--- config.mk ---
export PLATFORM = ihp-sg13g2
export DESIGN_NAME = puf_tune_ctrl_flat
export DESIGN_NICKNAME = d
export VERILOG_FILES = /design/src/rtl/puf_tune_if.sv /design/src/rtl/puf_tune_ctrl.sv /design/src/flat_wrapper.sv
export SDC_FILE = /design/constraint.sdc
export NUM_CORES = 1
export LEC_CHECK = 0
export ABC_CLOCK_PERIOD_IN_PS = 1200
export BUFFER_PORTS_ARGS = -buffer_cell sg13g2_buf_1
export CORE_MARGIN = 20
export CORE_UTILIZATION = 34
export CTS_CLUSTER_DIAMETER = 120
export DETAILED_ROUTE_END_ITERATION = 8
export PLACE_DENSITY_LB_ADDON = 0.05
export RECOVER_POWER = 25
export SYNTH_ARGS = -nofsm -noshare
export SYNTH_HDL_FRONTEND = slang
export SYNTH_SLANG_ARGS = --single-unit
--- constraint.sdc ---
create_clock -name clk -period 1.2 [get_ports clk]
set_input_delay 0.12 -clock clk [delete_from_list [all_inputs] [get_ports clk]]
set_output_delay 0.12 -clock clk [all_outputs]
set_load 0.05 [all_outputs]
--- src/rtl/puf_tune_if.sv ---
// puf_tune_if: start/done handshake and PUF evaluation bus between BIST, tuner and arbiter.
interface puf_tune_if #(parameter int K = 5, parameter int WIN_LOG2 = 8);
  logic start, eval_req, resp_valid, resp, busy, done, locked, timeout;
  logic [K-1:0] tune_level;
  logic [WIN_LOG2:0] ones_cnt;
  modport master (output start, resp_valid, resp,
                  input eval_req, tune_level, busy, done, locked, timeout, ones_cnt);
  modport slave (input start, resp_valid, resp,
                 output eval_req, tune_level, busy, done, locked, timeout, ones_cnt);
endinterface

--- src/rtl/puf_tune_ctrl.sv ---
// puf_tune_ctrl: binary-search bias tuner driving tune_level until PUF ones-ratio is within MARGIN of 50%.
// Define PUF_TUNE_TIMEOUT_EN to bound each WAIT by TIMEOUT cycles (abort with timeout flag).
module puf_tune_ctrl #(
  parameter int K        = 5,
  parameter int WIN_LOG2 = 8,
  parameter int MARGIN   = 8,
  parameter int SETTLE   = 4,
  parameter int TIMEOUT  = 1024
) (
  input logic clk,
  input logic rst,
  puf_tune_if.slave bus
);
  typedef enum logic [2:0] {S_IDLE, S_SETL, S_REQ, S_WAIT, S_DECIDE, S_FIN} state_t;
  localparam int H  = 2 ** (WIN_LOG2 - 1);
  localparam int SW = $clog2(SETTLE + 1);
  localparam int TW = $clog2(TIMEOUT + 1);
  localparam logic [K-1:0] LVL0 = K'(2 ** (K - 1));
  localparam logic [K-1:0] STEP0 = K'(2 ** (K - 2));
  localparam logic [WIN_LOG2:0] HI = (WIN_LOG2 + 1)'(H + MARGIN);
  localparam logic [WIN_LOG2:0] LO = (WIN_LOG2 + 1)'(H - MARGIN);
  state_t state_q, state_d;
  logic [K-1:0] level_q, level_d, step_q, step_d;
  logic [WIN_LOG2:0] acc_q, acc_d, ones_q, ones_d;
  logic [WIN_LOG2-1:0] cnt_q, cnt_d;
  logic [SW-1:0] set_q, set_d;
  logic [TW-1:0] tmo_q, tmo_d;
  logic locked_q, locked_d, timeout_q, timeout_d;
  logic [K:0] delta, up, dn;
  logic off_bias;
  // once the step reaches 0 the last window re-checks with a +/-1 move
  assign delta = (step_q == '0) ? (K + 1)'(1) : {1'b0, step_q};
  assign up = {1'b0, level_q} + delta;
  assign dn = {1'b0, level_q} - delta;
  assign off_bias = (acc_q > HI) || (acc_q < LO);
  always_comb begin
    state_d = state_q;
    level_d = level_q;
    step_d = step_q;
    acc_d = acc_q;
    ones_d = ones_q;
    cnt_d = cnt_q;
    set_d = set_q;
    tmo_d = tmo_q;
    locked_d = locked_q;
    timeout_d = timeout_q;
    case (state_q)
      S_IDLE: if (bus.start) begin
        state_d = S_SETL;
        level_d = LVL0;
        step_d = STEP0;
        acc_d = '0;
        cnt_d = '0;
        set_d = '0;
        tmo_d = '0;
        locked_d = 1'b0;
        timeout_d = 1'b0;
      end
      S_SETL: begin
        set_d = (set_q == SW'(SETTLE - 1)) ? '0 : set_q + SW'(1);
        state_d = (set_q == SW'(SETTLE - 1)) ? S_REQ : S_SETL;
      end
      S_REQ: begin
        tmo_d = '0;
        state_d = S_WAIT;
      end
      S_WAIT: begin
        if (bus.resp_valid) begin
          acc_d = acc_q + {{WIN_LOG2{1'b0}}, bus.resp};
          cnt_d = cnt_q + WIN_LOG2'(1);
          state_d = (cnt_q == '1) ? S_DECIDE : S_REQ;
        end
`ifdef PUF_TUNE_TIMEOUT_EN
        else if (tmo_q == TW'(TIMEOUT - 1)) begin
          timeout_d = 1'b1;
          locked_d = 1'b0;
          state_d = S_FIN;
        end else tmo_d = tmo_q + TW'(1);
`endif
      end
      S_DECIDE: begin
        ones_d = acc_q;
        acc_d = '0;
        step_d = step_q >> 1;
        if (acc_q > HI) level_d = dn[K] ? '0 : dn[K-1:0];
        else if (acc_q < LO) level_d = up[K] ? '1 : up[K-1:0];
        else locked_d = 1'b1;
        state_d = (off_bias && step_q != '0) ? S_SETL : S_FIN;
      end
      S_FIN: state_d = S_IDLE;
      default: state_d = S_IDLE;
    endcase
  end
  always_ff @(posedge clk or posedge rst)
    if (rst) begin
      state_q <= S_IDLE;
      level_q <= LVL0;
      step_q <= STEP0;
      acc_q <= '0;
      ones_q <= '0;
      cnt_q <= '0;
      set_q <= '0;
      tmo_q <= '0;
      locked_q <= 1'b0;
      timeout_q <= 1'b0;
    end else begin
      state_q <= state_d;
      level_q <= level_d;
      step_q <= step_d;
      acc_q <= acc_d;
      ones_q <= ones_d;
      cnt_q <= cnt_d;
      set_q <= set_d;
      tmo_q <= tmo_d;
      locked_q <= locked_d;
      timeout_q <= timeout_d;
    end
  assign bus.eval_req = state_q == S_REQ;
  assign bus.busy = state_q != S_IDLE && state_q != S_FIN;
  assign bus.done = state_q == S_FIN;
  assign bus.tune_level = level_q;
  assign bus.locked = locked_q;
  assign bus.timeout = timeout_q;
  assign bus.ones_cnt = ones_q;
endmodule

--- src/flat_wrapper.sv ---
// flat-port wrapper written by rule: the top's interface ports become plain ports
module puf_tune_ctrl_flat 
#(
  parameter int K        = 5,
  parameter int WIN_LOG2 = 8,
  parameter int MARGIN   = 8,
  parameter int SETTLE   = 4,
  parameter int TIMEOUT  = 1024
)
  (clk, rst, bus_start, bus_resp_valid, bus_resp, bus_eval_req, bus_tune_level, bus_busy, bus_done, bus_locked, bus_timeout, bus_ones_cnt);
  puf_tune_if #(.K(K), .WIN_LOG2(WIN_LOG2)) bus_i ();
  input logic clk;
  input logic rst;
  input wire logic [$bits(bus_i.start)-1:0] bus_start;
  input wire logic [$bits(bus_i.resp_valid)-1:0] bus_resp_valid;
  input wire logic [$bits(bus_i.resp)-1:0] bus_resp;
  output wire logic [$bits(bus_i.eval_req)-1:0] bus_eval_req;
  output wire logic [$bits(bus_i.tune_level)-1:0] bus_tune_level;
  output wire logic [$bits(bus_i.busy)-1:0] bus_busy;
  output wire logic [$bits(bus_i.done)-1:0] bus_done;
  output wire logic [$bits(bus_i.locked)-1:0] bus_locked;
  output wire logic [$bits(bus_i.timeout)-1:0] bus_timeout;
  output wire logic [$bits(bus_i.ones_cnt)-1:0] bus_ones_cnt;
  assign bus_i.start = bus_start;
  assign bus_i.resp_valid = bus_resp_valid;
  assign bus_i.resp = bus_resp;
  assign bus_eval_req = bus_i.eval_req;
  assign bus_tune_level = bus_i.tune_level;
  assign bus_busy = bus_i.busy;
  assign bus_done = bus_i.done;
  assign bus_locked = bus_i.locked;
  assign bus_timeout = bus_i.timeout;
  assign bus_ones_cnt = bus_i.ones_cnt;
  puf_tune_ctrl #(.K(K), .WIN_LOG2(WIN_LOG2), .MARGIN(MARGIN), .SETTLE(SETTLE), .TIMEOUT(TIMEOUT)) u_core (.clk(clk), .rst(rst), .bus(bus_i));
endmodule
--- ihp-sg13g2_excerpts/config.mk ---
# Some lines of ihp-sg13g2/config.mk
# A value set with ?= is a default, which the design's own settings replace.
export DONT_USE_CELLS += \
sg13g2_lgcp_1 \
sg13g2_sighold \
sg13g2_slgcp_1 \
sg13g2_dfrbp_2
export IO_PLACER_V ?= Metal2
export IO_PLACER_H ?= Metal3
export MIN_ROUTING_LAYER    ?= Metal2
export MAX_ROUTING_LAYER    ?= Metal5
--- ihp-sg13g2_excerpts/tech.lef ---
# Some lines of ihp-sg13g2/lef/sg13g2_tech.lef
LAYER Metal1
  TYPE ROUTING ;
  DIRECTION HORIZONTAL ;
  PITCH 0.42 ;
  WIDTH 0.16 ;
END Metal1
LAYER Metal2
  TYPE ROUTING ;
  DIRECTION VERTICAL ;
  PITCH 0.48 ;
  WIDTH 0.20 ;
END Metal2
LAYER Metal3
  TYPE ROUTING ;
  DIRECTION HORIZONTAL ;
  PITCH 0.42 ;
  WIDTH 0.20 ;
END Metal3
LAYER Metal4
  TYPE ROUTING ;
  DIRECTION VERTICAL ;
  PITCH 0.48 ;
  WIDTH 0.20 ;
END Metal4
LAYER Metal5
  TYPE ROUTING ;
  DIRECTION HORIZONTAL ;
  PITCH 0.42 ;
  WIDTH 0.20 ;
END Metal5
# Some lines of ihp-sg13g2/lef/sg13g2_stdcell.lef
SITE CoreSite
  CLASS CORE ;
  SIZE 0.48 BY 3.78 ;
END CoreSite
--- ihp-sg13g2_excerpts/setRC.tcl ---
# Some lines of ihp-sg13g2/setRC.tcl
# kohm/um and pF/um, for estimates until the routed wires are extracted.
set_layer_rc -layer Metal2 -resistance 2.53519E-03 -capacitance 1.69121E-04
set_layer_rc -layer Metal3 -resistance 1.54329E-03 -capacitance 1.82832E-04
set_layer_rc -layer Metal4 -resistance 6.31424E-04 -capacitance 1.66454E-04
set_layer_rc -layer Metal5 -resistance 6.84051E-04 -capacitance 8.57431E-05
set_wire_rc -signal -resistance 2.07259E-03 -capacitance 1.73072E-04
set_wire_rc -clock -resistance 2.48603E-03 -capacitance 1.44812E-04
--- ihp-sg13g2_excerpts/cells.lib ---
/* Parts of the Liberty data used for synthesis and timing (excerpt, values as in the source).
   Cells: for some kinds of gate, the type with the most total area after synthesis (run 1). It also
   covers part of the worst setup path after synthesis (run 1). Some of that path's arcs have their
   delay table, with only the index points near the path's slews and loads. Where several tables fit
   an arc's edges, the slowest sets its delay; tables that set no delay on this path are left out.
   The other tables are samples, cut to their first index points. Everything else is left out. */
/* ihp-sg13g2/lib/sg13g2_stdcell_typ_1p20V_25C.lib */
library (sg13g2_stdcell_typ_1p20V_25C) {
  delay_model : table_lookup;
  capacitive_load_unit (1,pf);
  leakage_power_unit : "1pW";
  time_unit : "1ns";
  voltage_unit : "1V";
  nom_temperature : 25;
  nom_voltage : 1.2;
  operating_conditions (sg13g2_stdcell_typ_1p20V_25C) {
    process : 1;
    temperature : 25;
    voltage : 1.2;
  }
  lu_table_template (TIMING_DELAY_7x7ds1) {
    variable_1 : input_net_transition;
    variable_2 : total_output_net_capacitance;
  }
  power_lut_template (passive_POWER_7x1ds1) {
    variable_1 : input_transition_time;
  }
  cell (sg13g2_a221oi_1) {
    area : 14.5152;
    pin (Y) {
      direction : "output";
      function : "!((A1*A2)+(B1*B2)+C1)";
      timing () {
        related_pin : "A1";
        timing_sense : negative_unate;
        timing_type : combinational;
        when : "(A2 * B1 * !B2 * !C1)";
        cell_rise (TIMING_DELAY_7x7ds1) {
          index_1 ("0.0186, 0.0966");
          index_2 ("0.001, 0.0234, 0.039");
          values ( \
            "0.10679, 0.30735, 0.444921", \
            "0.135137, 0.3378, 0.475713" \
          );
        }
      }
    }
    pin (A1) {
      direction : "input";
      capacitance : 0.00296655;
      rise_capacitance : 0.00294125;
      fall_capacitance : 0.00299185;
    }
    pin (A2) {
      direction : "input";
      capacitance : 0.00300247;
      rise_capacitance : 0.00305076;
      fall_capacitance : 0.00295419;
    }
    pin (B1) {
      direction : "input";
      capacitance : 0.00292453;
      rise_capacitance : 0.00291621;
      fall_capacitance : 0.00293285;
    }
    pin (B2) {
      direction : "input";
      capacitance : 0.00302059;
      rise_capacitance : 0.00308525;
      fall_capacitance : 0.00295594;
    }
    pin (C1) {
      direction : "input";
      capacitance : 0.0028559;
      rise_capacitance : 0.00293337;
      fall_capacitance : 0.00277843;
    }
  }
  cell (sg13g2_buf_4) {
    area : 14.5152;
    pin (X) {
      direction : "output";
      function : "A";
      timing () {
        related_pin : "A";
        timing_sense : positive_unate;
        timing_type : combinational;
        cell_rise (TIMING_DELAY_7x7ds1) {
          index_1 ("0.174, 0.3294");
          index_2 ("0.001, 0.0936, 0.156");
          values ( \
            "0.142069, 0.221334, 0.264958", \
            "0.186016, 0.270647, 0.313167" \
          );
        }
      }
    }
    pin (A) {
      direction : "input";
      capacitance : 0.00370215;
      rise_capacitance : 0.0038592;
      fall_capacitance : 0.00354511;
    }
  }
  cell (sg13g2_dfrbpq_1) {
    area : 48.9888;
    cell_leakage_power : 510.516;
    pin (Q) {
      direction : "output";
      function : "IQ";
      timing () {
        related_pin : "CLK";
        timing_sense : non_unate;
        timing_type : rising_edge;
        cell_rise (TIMING_DELAY_7x7ds1) {
          index_1 ("0.0186, 0.0966");
          index_2 ("0.039, 0.0648, 0.108");
          values ( \
            "0.264872, 0.336742, 0.456284", \
            "0.303134, 0.374646, 0.494267" \
          );
        }
      }
    }
    pin (CLK) {
      direction : "input";
      capacitance : 0.00276968;
      rise_capacitance : 0.00296935;
      fall_capacitance : 0.00253673;
      internal_power () {
        rise_power (passive_POWER_7x1ds1) {
          index_1 ("0.0186, 0.0966");
          values ( \
            "0.0110468, 0.0106605" \
          );
        }
      }
    }
    pin (D) {
      direction : "input";
      capacitance : 0.00141962;
      rise_capacitance : 0.00140953;
      fall_capacitance : 0.00142972;
    }
    pin (RESET_B) {
      direction : "input";
      capacitance : 0.00508666;
      rise_capacitance : 0.00509659;
      fall_capacitance : 0.00507838;
    }
    ff (IQ,IQN) {
      clear : "RESET_B'";
      clocked_on : "CLK";
      next_state : "D";
    }
  }
  cell (sg13g2_nand2_1) {
    area : 7.2576;
    cell_leakage_power : 81.2456;
    pin (Y) {
      direction : "output";
      function : "!(A*B)";
    }
    pin (A) {
      direction : "input";
      capacitance : 0.00288593;
      rise_capacitance : 0.00292764;
      fall_capacitance : 0.00284422;
    }
    pin (B) {
      direction : "input";
      capacitance : 0.00297812;
      rise_capacitance : 0.00309603;
      fall_capacitance : 0.0028602;
    }
  }
  cell (sg13g2_nand2b_1) {
    area : 9.072;
    pin (Y) {
      direction : "output";
      function : "!(!A_N*B)";
      timing () {
        related_pin : "B";
        timing_sense : negative_unate;
        timing_type : combinational;
        cell_fall (TIMING_DELAY_7x7ds1) {
          index_1 ("0.0186, 0.0966");
          index_2 ("0.001, 0.0234");
          values ( \
            "0.0378554, 0.132506", \
            "0.0611691, 0.167966" \
          );
        }
      }
    }
    pin (A_N) {
      direction : "input";
      capacitance : 0.00224218;
      rise_capacitance : 0.0022721;
      fall_capacitance : 0.00221226;
    }
    pin (B) {
      direction : "input";
      capacitance : 0.00302537;
      rise_capacitance : 0.00314371;
      fall_capacitance : 0.00290704;
    }
  }
  cell (sg13g2_o21ai_1) {
    area : 9.072;
    cell_leakage_power : 126.64;
    pin (Y) {
      direction : "output";
      function : "!((A1+A2)*B1)";
      timing () {
        related_pin : "A2";
        timing_sense : negative_unate;
        timing_type : combinational;
        cell_fall (TIMING_DELAY_7x7ds1) {
          index_1 ("0.0186, 0.0966, 0.174, 0.3294");
          index_2 ("0.001, 0.0234, 0.039");
          values ( \
            "0.0393224, 0.133673, 0.19786", \
            "0.0625656, 0.168741, 0.233757", \
            "0.0752713, 0.197652, 0.26575", \
            "0.0903018, 0.244209, 0.320506" \
          );
        }
      }
    }
    pin (A1) {
      direction : "input";
      capacitance : 0.00337155;
      rise_capacitance : 0.00346418;
      fall_capacitance : 0.00327892;
    }
    pin (A2) {
      direction : "input";
      capacitance : 0.0033406;
      rise_capacitance : 0.00352754;
      fall_capacitance : 0.00315366;
    }
    pin (B1) {
      direction : "input";
      capacitance : 0.00320963;
      rise_capacitance : 0.00329962;
      fall_capacitance : 0.00311964;
    }
  }
}
The excerpt's cells in the synthesized netlist (run 1).
Cells by type: dfrbpq_1 (number 42, total area 2057.5 um2); o21ai_1 (number 41, total area 372.0 um2); nand2_1 (number 35, total area 254.0 um2); a221oi_1 (number 6, total area 87.1 um2); nand2b_1 (number 6, total area 54.4 um2); buf_4 (number 2, total area 29.0 um2); other types (26) (number 179, total area 1761.3 um2); all cells (number 311, total area 4615.3 um2).

Cell delays on the worst setup path before layout (run 1). OpenSTA, ideal clock, no wires.

Path type: register to register. Clock arrival at the launching flip-flop: 0.0000 ns.

Arcs: dfrbpq_1 (pins CLK -> Q, edges rise -> rise, input transition 0.0000 ns, fanout 2, load 0.0539 pF, cell delay 0.2972 ns); buf_4 (pins A -> X, edges rise -> rise, input transition 0.2252 ns, fanout 9, load 0.0282 pF, cell delay 0.1803 ns); nand2b_1 (pins B -> Y, edges rise -> fall, input transition 0.0534 ns, fanout 2, load 0.0061 pF, cell delay 0.0711 ns); a221oi_1 (pins A1 -> Y, edges fall -> rise, input transition 0.0528 ns, fanout 4, load 0.0121 pF, cell delay 0.2186 ns); o21ai_1 (pins A2 -> Y, edges rise -> fall, input transition 0.2182 ns, fanout 4, load 0.0110 pF, cell delay 0.1380 ns); a21o_1 (pins A2 -> X, edges fall -> fall, input transition 0.0962 ns, fanout 1, load 0.0029 pF, cell delay 0.1373 ns); a221oi_1 (pins B1 -> Y, edges fall -> rise, input transition 0.0280 ns, fanout 1, load 0.0028 pF, cell delay 0.1153 ns); a21o_1 (pins A2 -> X, edges rise -> rise, input transition 0.1074 ns, fanout 1, load 0.0035 pF, cell delay 0.1293 ns); o21ai_1 (pins A2 -> Y, edges rise -> fall, input transition 0.0362 ns, fanout 1, load 0.0014 pF, cell delay 0.0464 ns).

Arrival time: 1.3336 ns. Required time: 1.0779 ns. Setup slack: -0.2557 ns.

==> key figures, run 1 <==
Run status
  – Outcome: finished, violations left
  – Failing checks: negative setup slack

Setup path
  – Crit-path leading delay family: compound AO/OA/AOI/OAI gates
  – Crit-path cells: nand2b_1 > a221oi_1 > buf_2 > o21ai_1 > a21o_1 > a221oi_1 > a21o_1 > o21ai_1
  – Critical path type: flop to flop
  – Critical Path Start: u_core.bus.tune_level[1]
  – WP buf/inv: 1
  – Startpoint class of the critical path: flop
  – Critical path's slowest cell: dfrbpq_2
  – Reg2reg start: u_core.bus.tune_level[1]
  – Crit path arrival time: 1.39 ns
  – CP max stage delay: 0.22 ns
  – Worst EP required: 1.32 ns
  – Crit. End Element: flop
  – Peak fanout along the critical path: 8

Job
  – Max-Cap Viols: 0

Layout
  – Fillers: 873
  – Layout Cells excl Fill: 434
  – Synth-to-Final Area Change: 23.15%
  – Multi-input gate area: 2350 um2
  – Register area: 2070 um2
  – Share of cells above drive strength 1: 0.1221
  – # diodes: 0
  – Final #Nets: 435

Power and ir drop
  – PwrDens: 751.6 nW/um2
  – Leak: 482.7 nW
  – Peak supply drop: 11.56 mV

CTS
  – Number of hold buffers added after cts: 0
  – Clock slew at reported path FFs: 0.05 ns
  – Num CTS Buffers: 9
  – TritonCTS clock tree: done
  – Worst-skew pair later-pin latency: 0.23 ns
  – Max Buffers Root-to-Sink: 2
  – Clock Root Buffer: buf_4
  – H-Tree Depth: 3
  – Clock sink count: 42

Synth
  – Top-area cell type share of the netlist area: 0.4458
  – Syn Area/Cell: 14.84 um2
  – Synth area leaders: dfrbpq_1 45%, o21ai_1 8.1%, nand2_1 5.5%
  – Largest area contributor in the netlist: dfrbpq_1
  – Synthesized net count: 316
  – Dominant synthesized flop cell: dfrbpq_1
  – Synth Register Bits: 42
  – Netlist Area Pre-Place: 4616 um2
  – Warnings from Yosys: 1
  – Cells after Synth: 311
  – Seq/Total Area, Yosys: 0.4458
  – Synth unique cells: 32

STA
  – Final setup fails: 5
  – Max Slew Vio Count: 0
  – Max frequency: 0.7845 GHz
  – Worst slew margin: 0.9038
  – Period utilization: 1.062
  – Fin. Hold Viols: 0
  – Max-fanout violation count: 0
  – Tightest Pin Transition: 0.2412 ns
  – Tmin final: 1.275 ns
  – Final setup skew: 0.005214 ns
  – Final worst-path setup slack: -0.07469 ns
  – RSZ-0062 raised after global routing: yes

Global route
  – First-pass GRT wire length: 15360 um
  – Largest net degree at the start of global routing: 9
  – Vias in the first global route: 2526
  – Grt ovf: 0
  – Global Route Usage Sum: 0.05589
  – Antenna violations before repair: 0

Detailed routing
  – Post-Route WL: 9614 um
  – Routed Antenna Nets: 0
  – Routed len/inst: 22.15 um
  – Residual DRC: 0
  – DRT iter0 DRCs: 132
  – Total number of vias: 2492
  – First-pass DRT Iterations: 4
  – Via-per-instance ratio: 5.742

Placed design
  – Setup Slack @ Placement: -0.1144 ns
  – Port Buf Inserts: 22
  – DP HPWL: 7481 um
  – Placed Cells: 411
  – Gp weighted congestion: 0.4837

Floorplan
  – I/O pin count: 24
  – DIE AREA: 24500 um2
  – Initial Util: 0.3504
  – DIE HEIGHT: 156.5 um
  – # Taps: 0
  – Core ar.: 13170 um2
  – Die W: 156.5 um
  – Num rows: 30

Hold path
  – Hold_sp: bus_resp
  – Worst Hold Class: input pin to flop
## worst reg2reg max path, stage delays in order (launching register included)
cell and delay [ns]:
dfrbpq_2 0.22, nand2b_1 0.08, a221oi_1 0.15, buf_2 0.12
o21ai_1 0.11, a21o_1 0.14, a221oi_1 0.14, a21o_1 0.14
o21ai_1 0.05
## path summary, 6_finish.rpt
check	to	slack (ns)	cells past startpoint
setup / recovery	u_core.bus.tune_level[3]	-0.07	8
hold / removal	u_core.acc_q[0]	0.09	3
setup reg to reg	u_core.bus.tune_level[3]	-0.07	8
hold reg to reg	u_core.set_q[2]	0.27	2
max in group asynchronous	u_core.bus.ones_cnt[4]	0.62	4
min in group asynchronous	u_core.set_q[2]	0.12	2
## power by group
part / switching (mW) / internal, mW / total [mW]
sequential: 0.106 / 2.20 / 2.30
combinational: 0.763 / 0.562 / 1.32
clock: 0.352 / 0.291 / 0.644
total: 1.22 / 3.05 / 4.27
## logic make-up (layout without fill, tap and decap cells)
group | Yosys count | count (layout) | synth area share
DFF | 42 | 42 | 0.4458
and+or+nand+nor | 133 | 133 | 0.2504
other | 1 | 1 | 0.001572
AOI/OAI and AO/OA | 79 | 79 | 0.1705
buffers and inverters | 35 | 158 | 0.05779
xor gates and xnor gates | 11 | 11 | 0.03459
muxes | 10 | 10 | 0.03931
## sequential cells by signal, indices dropped and copies added, names as in the netlist
signal / count
u_core.cnt_q: 8
u_core.bus.ones_cnt: 9
u_core.acc_q: 9
u_core.step_q: 4
u_core.bus.locked: 1
u_core.bus.tune_level: 5
u_core.set_q: 3
u_core.state_q: 3
## cells in the final DEF (no fill, tap or decap), drive strengths merged, types with 8 or more instances in the layout
master,netlist,layout
nor3,14,14
mux2,10,10
nand3,8,8
a21oi,15,15
nor2,30,30
inv,23,29
and2,13,13
nand2,35,35
dfrbpq,42,42
buf,12,129
o21ai,41,41
a22oi,13,13
## synth_stat cells, types with 8 or more instances
| cell type | n |
|---|---|
| dfrbpq_1 | 42 |
| o21ai_1 | 41 |
| nand2_1 | 35 |
| nor2_1 | 30 |
| inv_1 | 23 |
| a21oi_1 | 15 |
| nor3_1 | 14 |
| a22oi_1 | 13 |
| and2_1 | 13 |
| mux2_1 | 10 |
| buf_1 | 8 |
| nand3_1 | 8 |
## layer usage
metal   part of all wire  routed length [um]  track usage
Metal2              0.53                5132       0.1362
Metal3              0.45                4339      0.09238
Metal4             0.015                 141            0
Metal5                 0                   0            0
## cell type report
class | instances | share of cell area
multi-input cells | 233 | 0.4133
clock inverters | 6 | 0.005745
clock buffers | 9 | 0.02298
inverters | 23 | 0.02202
repair buffers | 120 | 0.1704
tie cells | 1 | 0.001277
flip-flops and latches | 42 | 0.3642
## per-stage QoR
step,hold WS [ns],utilization,cell area (um2),TNS [ns],power [mW]
4_1_cts,0.07874,0.4242,5588,-0.2257,4.228
6_report,0.09083,0.4315,5685,-0.2244,4.273
5_1_grt,0.09408,0.4315,5685,-0.7524,4.530
2_1_floorplan,0.2251,-,4638,-0.3800,3.156
3_5_place_dp,0.2655,0.4043,5325,-0.3910,3.557
3_3_place_gp,0.2626,0.4043,5325,-0.3371,3.560
## timing repair
action / 4_1_cts / 5_1_grt
hold endpoints to repair: 0 / 0
pin swaps: 13 / 6
endpoints found under the setup margin: 7 / 31
setup buffers: 7 / 2
gates cloned: 0 / 0
gates resized for setup: 12 / 18
(Power assumes the default switching activity.)
==> run 2, diff against run 1 <==
--- a/config.mk
+++ b/config.mk
@@ -5,14 +5,13 @@
 export SDC_FILE = /design/constraint.sdc
 export NUM_CORES = 1
 export LEC_CHECK = 0
-export ABC_CLOCK_PERIOD_IN_PS = 1200
-export BUFFER_PORTS_ARGS = -buffer_cell sg13g2_buf_1
+export ABC_CLOCK_PERIOD_IN_PS = 1520
 export CORE_MARGIN = 20
 export CORE_UTILIZATION = 34
 export CTS_CLUSTER_DIAMETER = 120
 export DETAILED_ROUTE_END_ITERATION = 8
+export DONT_BUFFER_PORTS = 1
 export PLACE_DENSITY_LB_ADDON = 0.05
-export RECOVER_POWER = 25
 export SYNTH_ARGS = -nofsm -noshare
 export SYNTH_HDL_FRONTEND = slang
 export SYNTH_SLANG_ARGS = --single-unit
==> constraint.sdc (replaced) <==
create_clock -name clk -period 1.52 [get_ports clk]
set_input_delay 0.152 -clock clk [delete_from_list [all_inputs] [get_ports clk]]
set_output_delay 0.152 -clock clk [all_outputs]
set_load 0.05 [all_outputs]
==> run 2 against run 1 <==
- the run now ends clean
- flip-flop and latch count stayed put
- die area stayed put
- final cell count is 16% lower
- power is 26% lower
- combinational power is 39% lower
- critical endpoint unchanged
==> key figures, run 2 (synthesis gave the netlist of run 1 again) <==
Placed design
  – Port Buf Inserts: 0
  – DP HPWL: 6913 um
  – Gp weighted congestion: 0.4786
  – Setup Slack @ Placement: 0.1731 ns

CTS
  – Worst-skew pair later-pin latency: 0.23 ns
  – Num CTS Buffers: 9
  – Number of hold buffers added after cts: 0
  – Clock slew at reported path FFs: 0.05 ns
  – Clock Root Buffer: buf_4
  – H-Tree Depth: 3
  – Max Buffers Root-to-Sink: 2
  – Clock sink count: 42
  – TritonCTS clock tree: done

Layout
  – Multi-input gate area: 2288 um2
  – Final #Nets: 364
  – Synth-to-Final Area Change: 8.333%
  – Register area: 2058 um2
  – Finished Core Util: 0.3796
  – Most frequent cells in the layout: 47 x buf_1, 42 x dfrbpq_1, 41 x o21ai_1, 34 x nand2_1, 30 x nor2_1
  – Fillers: 884
  – Share of cells above drive strength 1: 0.04408
  – Commonest non-fill, non-tap cell in the layout: buf_1
  – # diodes: 0

Setup path
  – CP max stage delay: 0.26 ns
  – Peak fanout along the critical path: 8
  – Worst EP required: 1.64 ns
  – Crit path arrival time: 1.51 ns
  – Crit-path leading delay family: compound AO/OA/AOI/OAI gates
  – Critical path's slowest cell: dfrbpq_1
  – Startpoint class of the critical path: flop
  – Crit-path cells: nor2b_1 > a221oi_1 > buf_2 > o21ai_1 > nand3_1 > a221oi_1 > a21o_1 > o21ai_1
  – WP buf/inv: 1
  – Critical path type: flop to flop
  – Crit. End Element: flop

STA
  – Fin. Hold Viols: 0
  – Final setup fails: 0
  – Tightest Pin Transition: 0.3023 ns
  – Max frequency: 0.7185 GHz
  – Max Slew Vio Count: 0
  – Setup Total Neg Slack: 0 ns
  – Max-fanout violation count: 0
  – RSZ-0062 raised after global routing: no
  – Period utilization: 0.9156
  – Final worst-path setup slack: 0.1282 ns
  – Tmin final: 1.392 ns
  – Final setup skew: 0.008306 ns
  – Worst slew margin: 0.8794

Power and ir drop
  – Pwr Total: 3.171 mW
  – Leak: 521.7 nW
  – PwrDens: 634.2 nW/um2
  – Peak supply drop: 6.687 mV

Detailed routing
  – Post-Route WL: 8926 um
  – Routed len/inst: 24.59 um
  – WL Metal3: 4304 um
  – Routed Antenna Nets: 0
  – DRT Metal2 WL: 4525 um
  – Total number of vias: 2271
  – Via-per-instance ratio: 6.256
  – DRT iter0 DRCs: 90
  – Residual DRC: 0
  – DR WL Metal4: 95 um
  – First-pass DRT Iterations: 4
  – DR top layer: Metal4

Floorplan
  – I/O pin count: 24
  – # Taps: 0
  – DIE AREA: 24500 um2
  – Die W: 156.5 um
  – Num rows: 30
  – Core ar.: 13170 um2
  – Initial Util: 0.3504
  – DIE HEIGHT: 156.5 um

Global route
  – First-pass GRT wire length: 14590 um
  – Vias in the first global route: 2363
  – Largest net degree at the start of global routing: 9
  – Grt ovf: 0
  – Global Route Usage Sum: 0.05300
  – Antenna violations before repair: 0

Hold path
  – Worst Hold Class: input pin to flop

Run status
  – Outcome: completed

Job
  – Max-Cap Viols: 0
-- run 2: changes by cell type in the layout (fill, tap and decap cells not counted), moves of 3 or more --
cell      delta
nor3_1       +4
nor2_2       -3
buf_2       -12
buf_1       -54
nor2b_1      +3
dfrbpq_1     +7
nor3_2       -4
nor2b_2      -3
buf_8        -4
nor2_1       +3
dfrbpq_2     -7
-- run 2: worst paths after layout --
path	start	endpoint	slack (ns)	depth (start not counted)
min in group asynchronous	rst	u_core.step_q[3]	0.21	1
max in group asynchronous	rst	u_core.state_q[2]	1.01	2
min reg2reg	u_core.set_q[2]	u_core.set_q[2]	0.28	2
min	bus_resp_valid	u_core.cnt_q[7]	0.03	2
max	u_core.step_q[1]	u_core.bus.tune_level[3]	0.13	8
max reg2reg	u_core.step_q[1]	u_core.bus.tune_level[3]	0.13	8
-- run 2: final cells by class --
class / count / area share
timing repair buffer: 49 / 0.07184
multi-input combinational: 233 / 0.4575
inverter: 23 / 0.02504
clock buffer: 9 / 0.02612
tie: 1 / 0.001451
clock inverter: 6 / 0.006531
sequential: 42 / 0.4115
-- run 2: through the flow --
stage	instances	hold WS, ns	cell area, um2
3_5_place_dp	347	0.2638	4824
5_1_grt	363	0.002336	5000
6_report	363	0.02570	5000
4_1_cts	362	0.01346	4988
3_3_place_gp	347	0.2626	4824
2_1_floorplan	311	0.2463	4616
-- run 2: routing by layer --
metal / vias up / global-route usage
Metal1: 1210 / -
Metal5: - / 0
Metal3: 17 / 0.09195
Metal4: 0 / 0
Metal2: 1044 / 0.1235
-- run 2: repair_timing --
item / in CTS / in global routing
setup buffers: 0 / 1
endpoints found under the setup margin: 0 / 1
gates resized for setup: 0 / 1
-- run 2: power by group --
group	internal, mW	switching, mW	total (mW)
registers	1.73	0.138	1.87
logic	0.311	0.493	0.804
clock network	0.230	0.269	0.499
total	2.27	0.900	3.17
==> run 3, diff against run 2 <==
--- a/config.mk
+++ b/config.mk
@@ -6,7 +6,6 @@
 export NUM_CORES = 1
 export LEC_CHECK = 0
 export ABC_CLOCK_PERIOD_IN_PS = 1520
-export CORE_MARGIN = 20
 export CORE_UTILIZATION = 34
 export CTS_CLUSTER_DIAMETER = 120
 export DETAILED_ROUTE_END_ITERATION = 8
==> run 3 against run 2 <==
- combinational power rose by 0.6%
- wire length up 1.1%
- sequential share of layout area barely moved
- critical path depth unchanged
- first-iteration DRC count rose by 21%
- power down 0.25%
- maximum frequency grew 0.52%
- die area shrank 6.3%
- final cell count down 1.1%
- flip-flop and latch count is the same
==> key figures, run 3 (synthesis gave the netlist of run 1 again) <==
Run status
  – Outcome: completed

CTS
  – Clock Root Buffer: buf_4
  – H-Tree Depth: 3
  – Max Buffers Root-to-Sink: 2
  – Worst-skew pair later-pin latency: 0.23 ns
  – Clock slew at reported path FFs: 0.05 ns
  – Clock sink count: 42
  – TritonCTS clock tree: done
  – Num CTS Buffers: 9
  – Postcts setup bufs: 0

Setup path
  – Crit path arrival time: 1.50 ns
  – Critical path type: flop to flop
  – Worst EP required: 1.64 ns
  – Critical path's slowest cell: a221oi_1
  – CP most frequent cell: o21ai_1
  – Peak fanout along the critical path: 8
  – WP buf/inv: 1
  – Crit-path cells: buf_1 > and2_1 > a221oi_1 > a221oi_1 > o21ai_1 > o21ai_1 > nor2b_1 > o21ai_1
  – Crit-path leading delay family: compound AO/OA/AOI/OAI gates
  – CP max stage delay: 0.27 ns
  – Startpoint class of the critical path: flop
  – Crit. End Element: flop

Floorplan
  – I/O pin count: 24
  – DIE AREA: 22960 um2
  – Num rows: 30
  – Initial Util: 0.3504
  – Die W: 151.5 um
  – DIE HEIGHT: 151.5 um
  – # Taps: 0
  – Core ar.: 13170 um2

STA
  – Tightest Pin Transition: 0.4765 ns
  – Tmin final: 1.385 ns
  – Hold slack: 0.02470 ns
  – Max Slew Vio Count: 0
  – RSZ-0062 raised after global routing: no
  – Final worst-path setup slack: 0.1355 ns
  – Max-fanout violation count: 0
  – Max frequency: 0.7223 GHz
  – Final setup fails: 0
  – Worst slew margin: 0.8100
  – Setup Total Neg Slack: 0 ns
  – Period utilization: 0.9109
  – Fin. Hold Viols: 0
  – Final setup skew: 0.006099 ns

Layout
  – Register area: 2058 um2
  – Fillers: 862
  – Final #Nets: 360
  – Most frequent cells in the layout: 42 x buf_1, 42 x dfrbpq_1, 41 x o21ai_1, 35 x nand2_1, 30 x nor2_1
  – Multi-input gate area: 2292 um2
  – Finished Core Util: 0.3795
  – Synth-to-Final Area Change: 8.294%
  – # diodes: 0
  – Share of cells above drive strength 1: 0.04457

Placed design
  – Setup Slack @ Placement: 0.1055 ns
  – DP HPWL: 6958 um
  – Gp weighted congestion: 0.4644
  – Port Buf Inserts: 0

Detailed routing
  – Total number of vias: 2278
  – DRT iter0 DRCs: 109
  – Via-per-instance ratio: 6.345
  – Routed len/inst: 25.13 um
  – Residual DRC: 0
  – Post-Route WL: 9023 um
  – First-pass DRT Iterations: 4
  – Routed Antenna Nets: 0

Job
  – Max-Cap Viols: 0

Power and ir drop
  – PwrDens: 632.8 nW/um2
  – Pwr Total: 3.163 mW
  – Peak supply drop: 3.948 mV
  – Leak: 524.0 nW

Global route
  – Grt ovf: 0
  – Largest net degree at the start of global routing: 9
  – First-pass GRT wire length: 14670 um
  – Global Route Usage Sum: 0.05551
  – Vias in the first global route: 2301
  – Antenna violations before repair: 0

Hold path
  – Worst Hold Class: input pin to flop
-- run 3: changes by cell type in the layout (fill, tap and decap cells not counted) --
cell,delta
buf_8,+1
nor3_1,-1
buf_2,-1
nand2_1,+1
nand2_2,-1
dlygate4sd3_1,+1
nor3_2,+1
buf_1,-5
-- run 3: where the power goes --
| part | internal [mW] | switching (mW) | total, mW |
|---|---|---|---|
| Clock | 0.230 | 0.271 | 0.501 |
| Combinational | 0.300 | 0.509 | 0.809 |
| Sequential | 1.73 | 0.123 | 1.85 |
-- run 3: metal layers --
metal	part of all wire	up-vias	global-route usage	wire length, um
Metal5	0	-	0	0
Metal2	0.51	1049	0.1319	4638
Metal4	0.0068	0	0	61
Metal3	0.48	24	0.09438	4322
Metal1	-	1205	-	-
-- run 3: final timing paths --
check | from | endpoint | slack [ns] | depth (start not counted)
setup / recovery | u_core.bus.tune_level[0] | u_core.bus.tune_level[4] | 0.14 | 8
hold / removal | bus_resp | u_core.acc_q[0] | 0.02 | 2
min in group asynchronous | rst | u_core.bus.tune_level[2] | 0.26 | 1
max in group asynchronous | rst | u_core.bus.ones_cnt[3] | 0.92 | 3
hold reg to reg | u_core.set_q[2] | u_core.set_q[2] | 0.28 | 2
setup reg to reg | u_core.bus.tune_level[0] | u_core.bus.tune_level[4] | 0.14 | 8
-- run 3: area by class of cell --
class                   count  area share
clock buffers               9     0.02613
repair buffers             45     0.07078
inverters                  23     0.02505
clock inverters             6    0.006534
multi-input cells         233      0.4584
tie cells                   1    0.001452
flip-flops and latches     42      0.4116
-- run 3: per-stage QoR --
stage                     cell area, um2  cells
final                               4999    359
after floorplan                     4616    311
after global placement              4812    343
after CTS                           4975    358
after detailed placement            4812    343
after global routing                4999    359
-- run 3: worst reg2reg max path: stages, from the launching register on --
cell and delay (ns):
dfrbpq_1 0.26, buf_1 0.12, and2_1 0.10, a221oi_1 0.10, a221oi_1 0.27, o21ai_1 0.15, o21ai_1 0.11, nor2b_1 0.12
o21ai_1 0.06
-- run 3: what timing repair did --
item                       in CTS  in global routing
setup endpoints to repair       0                  2
gates resized for setup         0                  1
hold endpoints to repair        0                  1
hold buffers                    0                  1
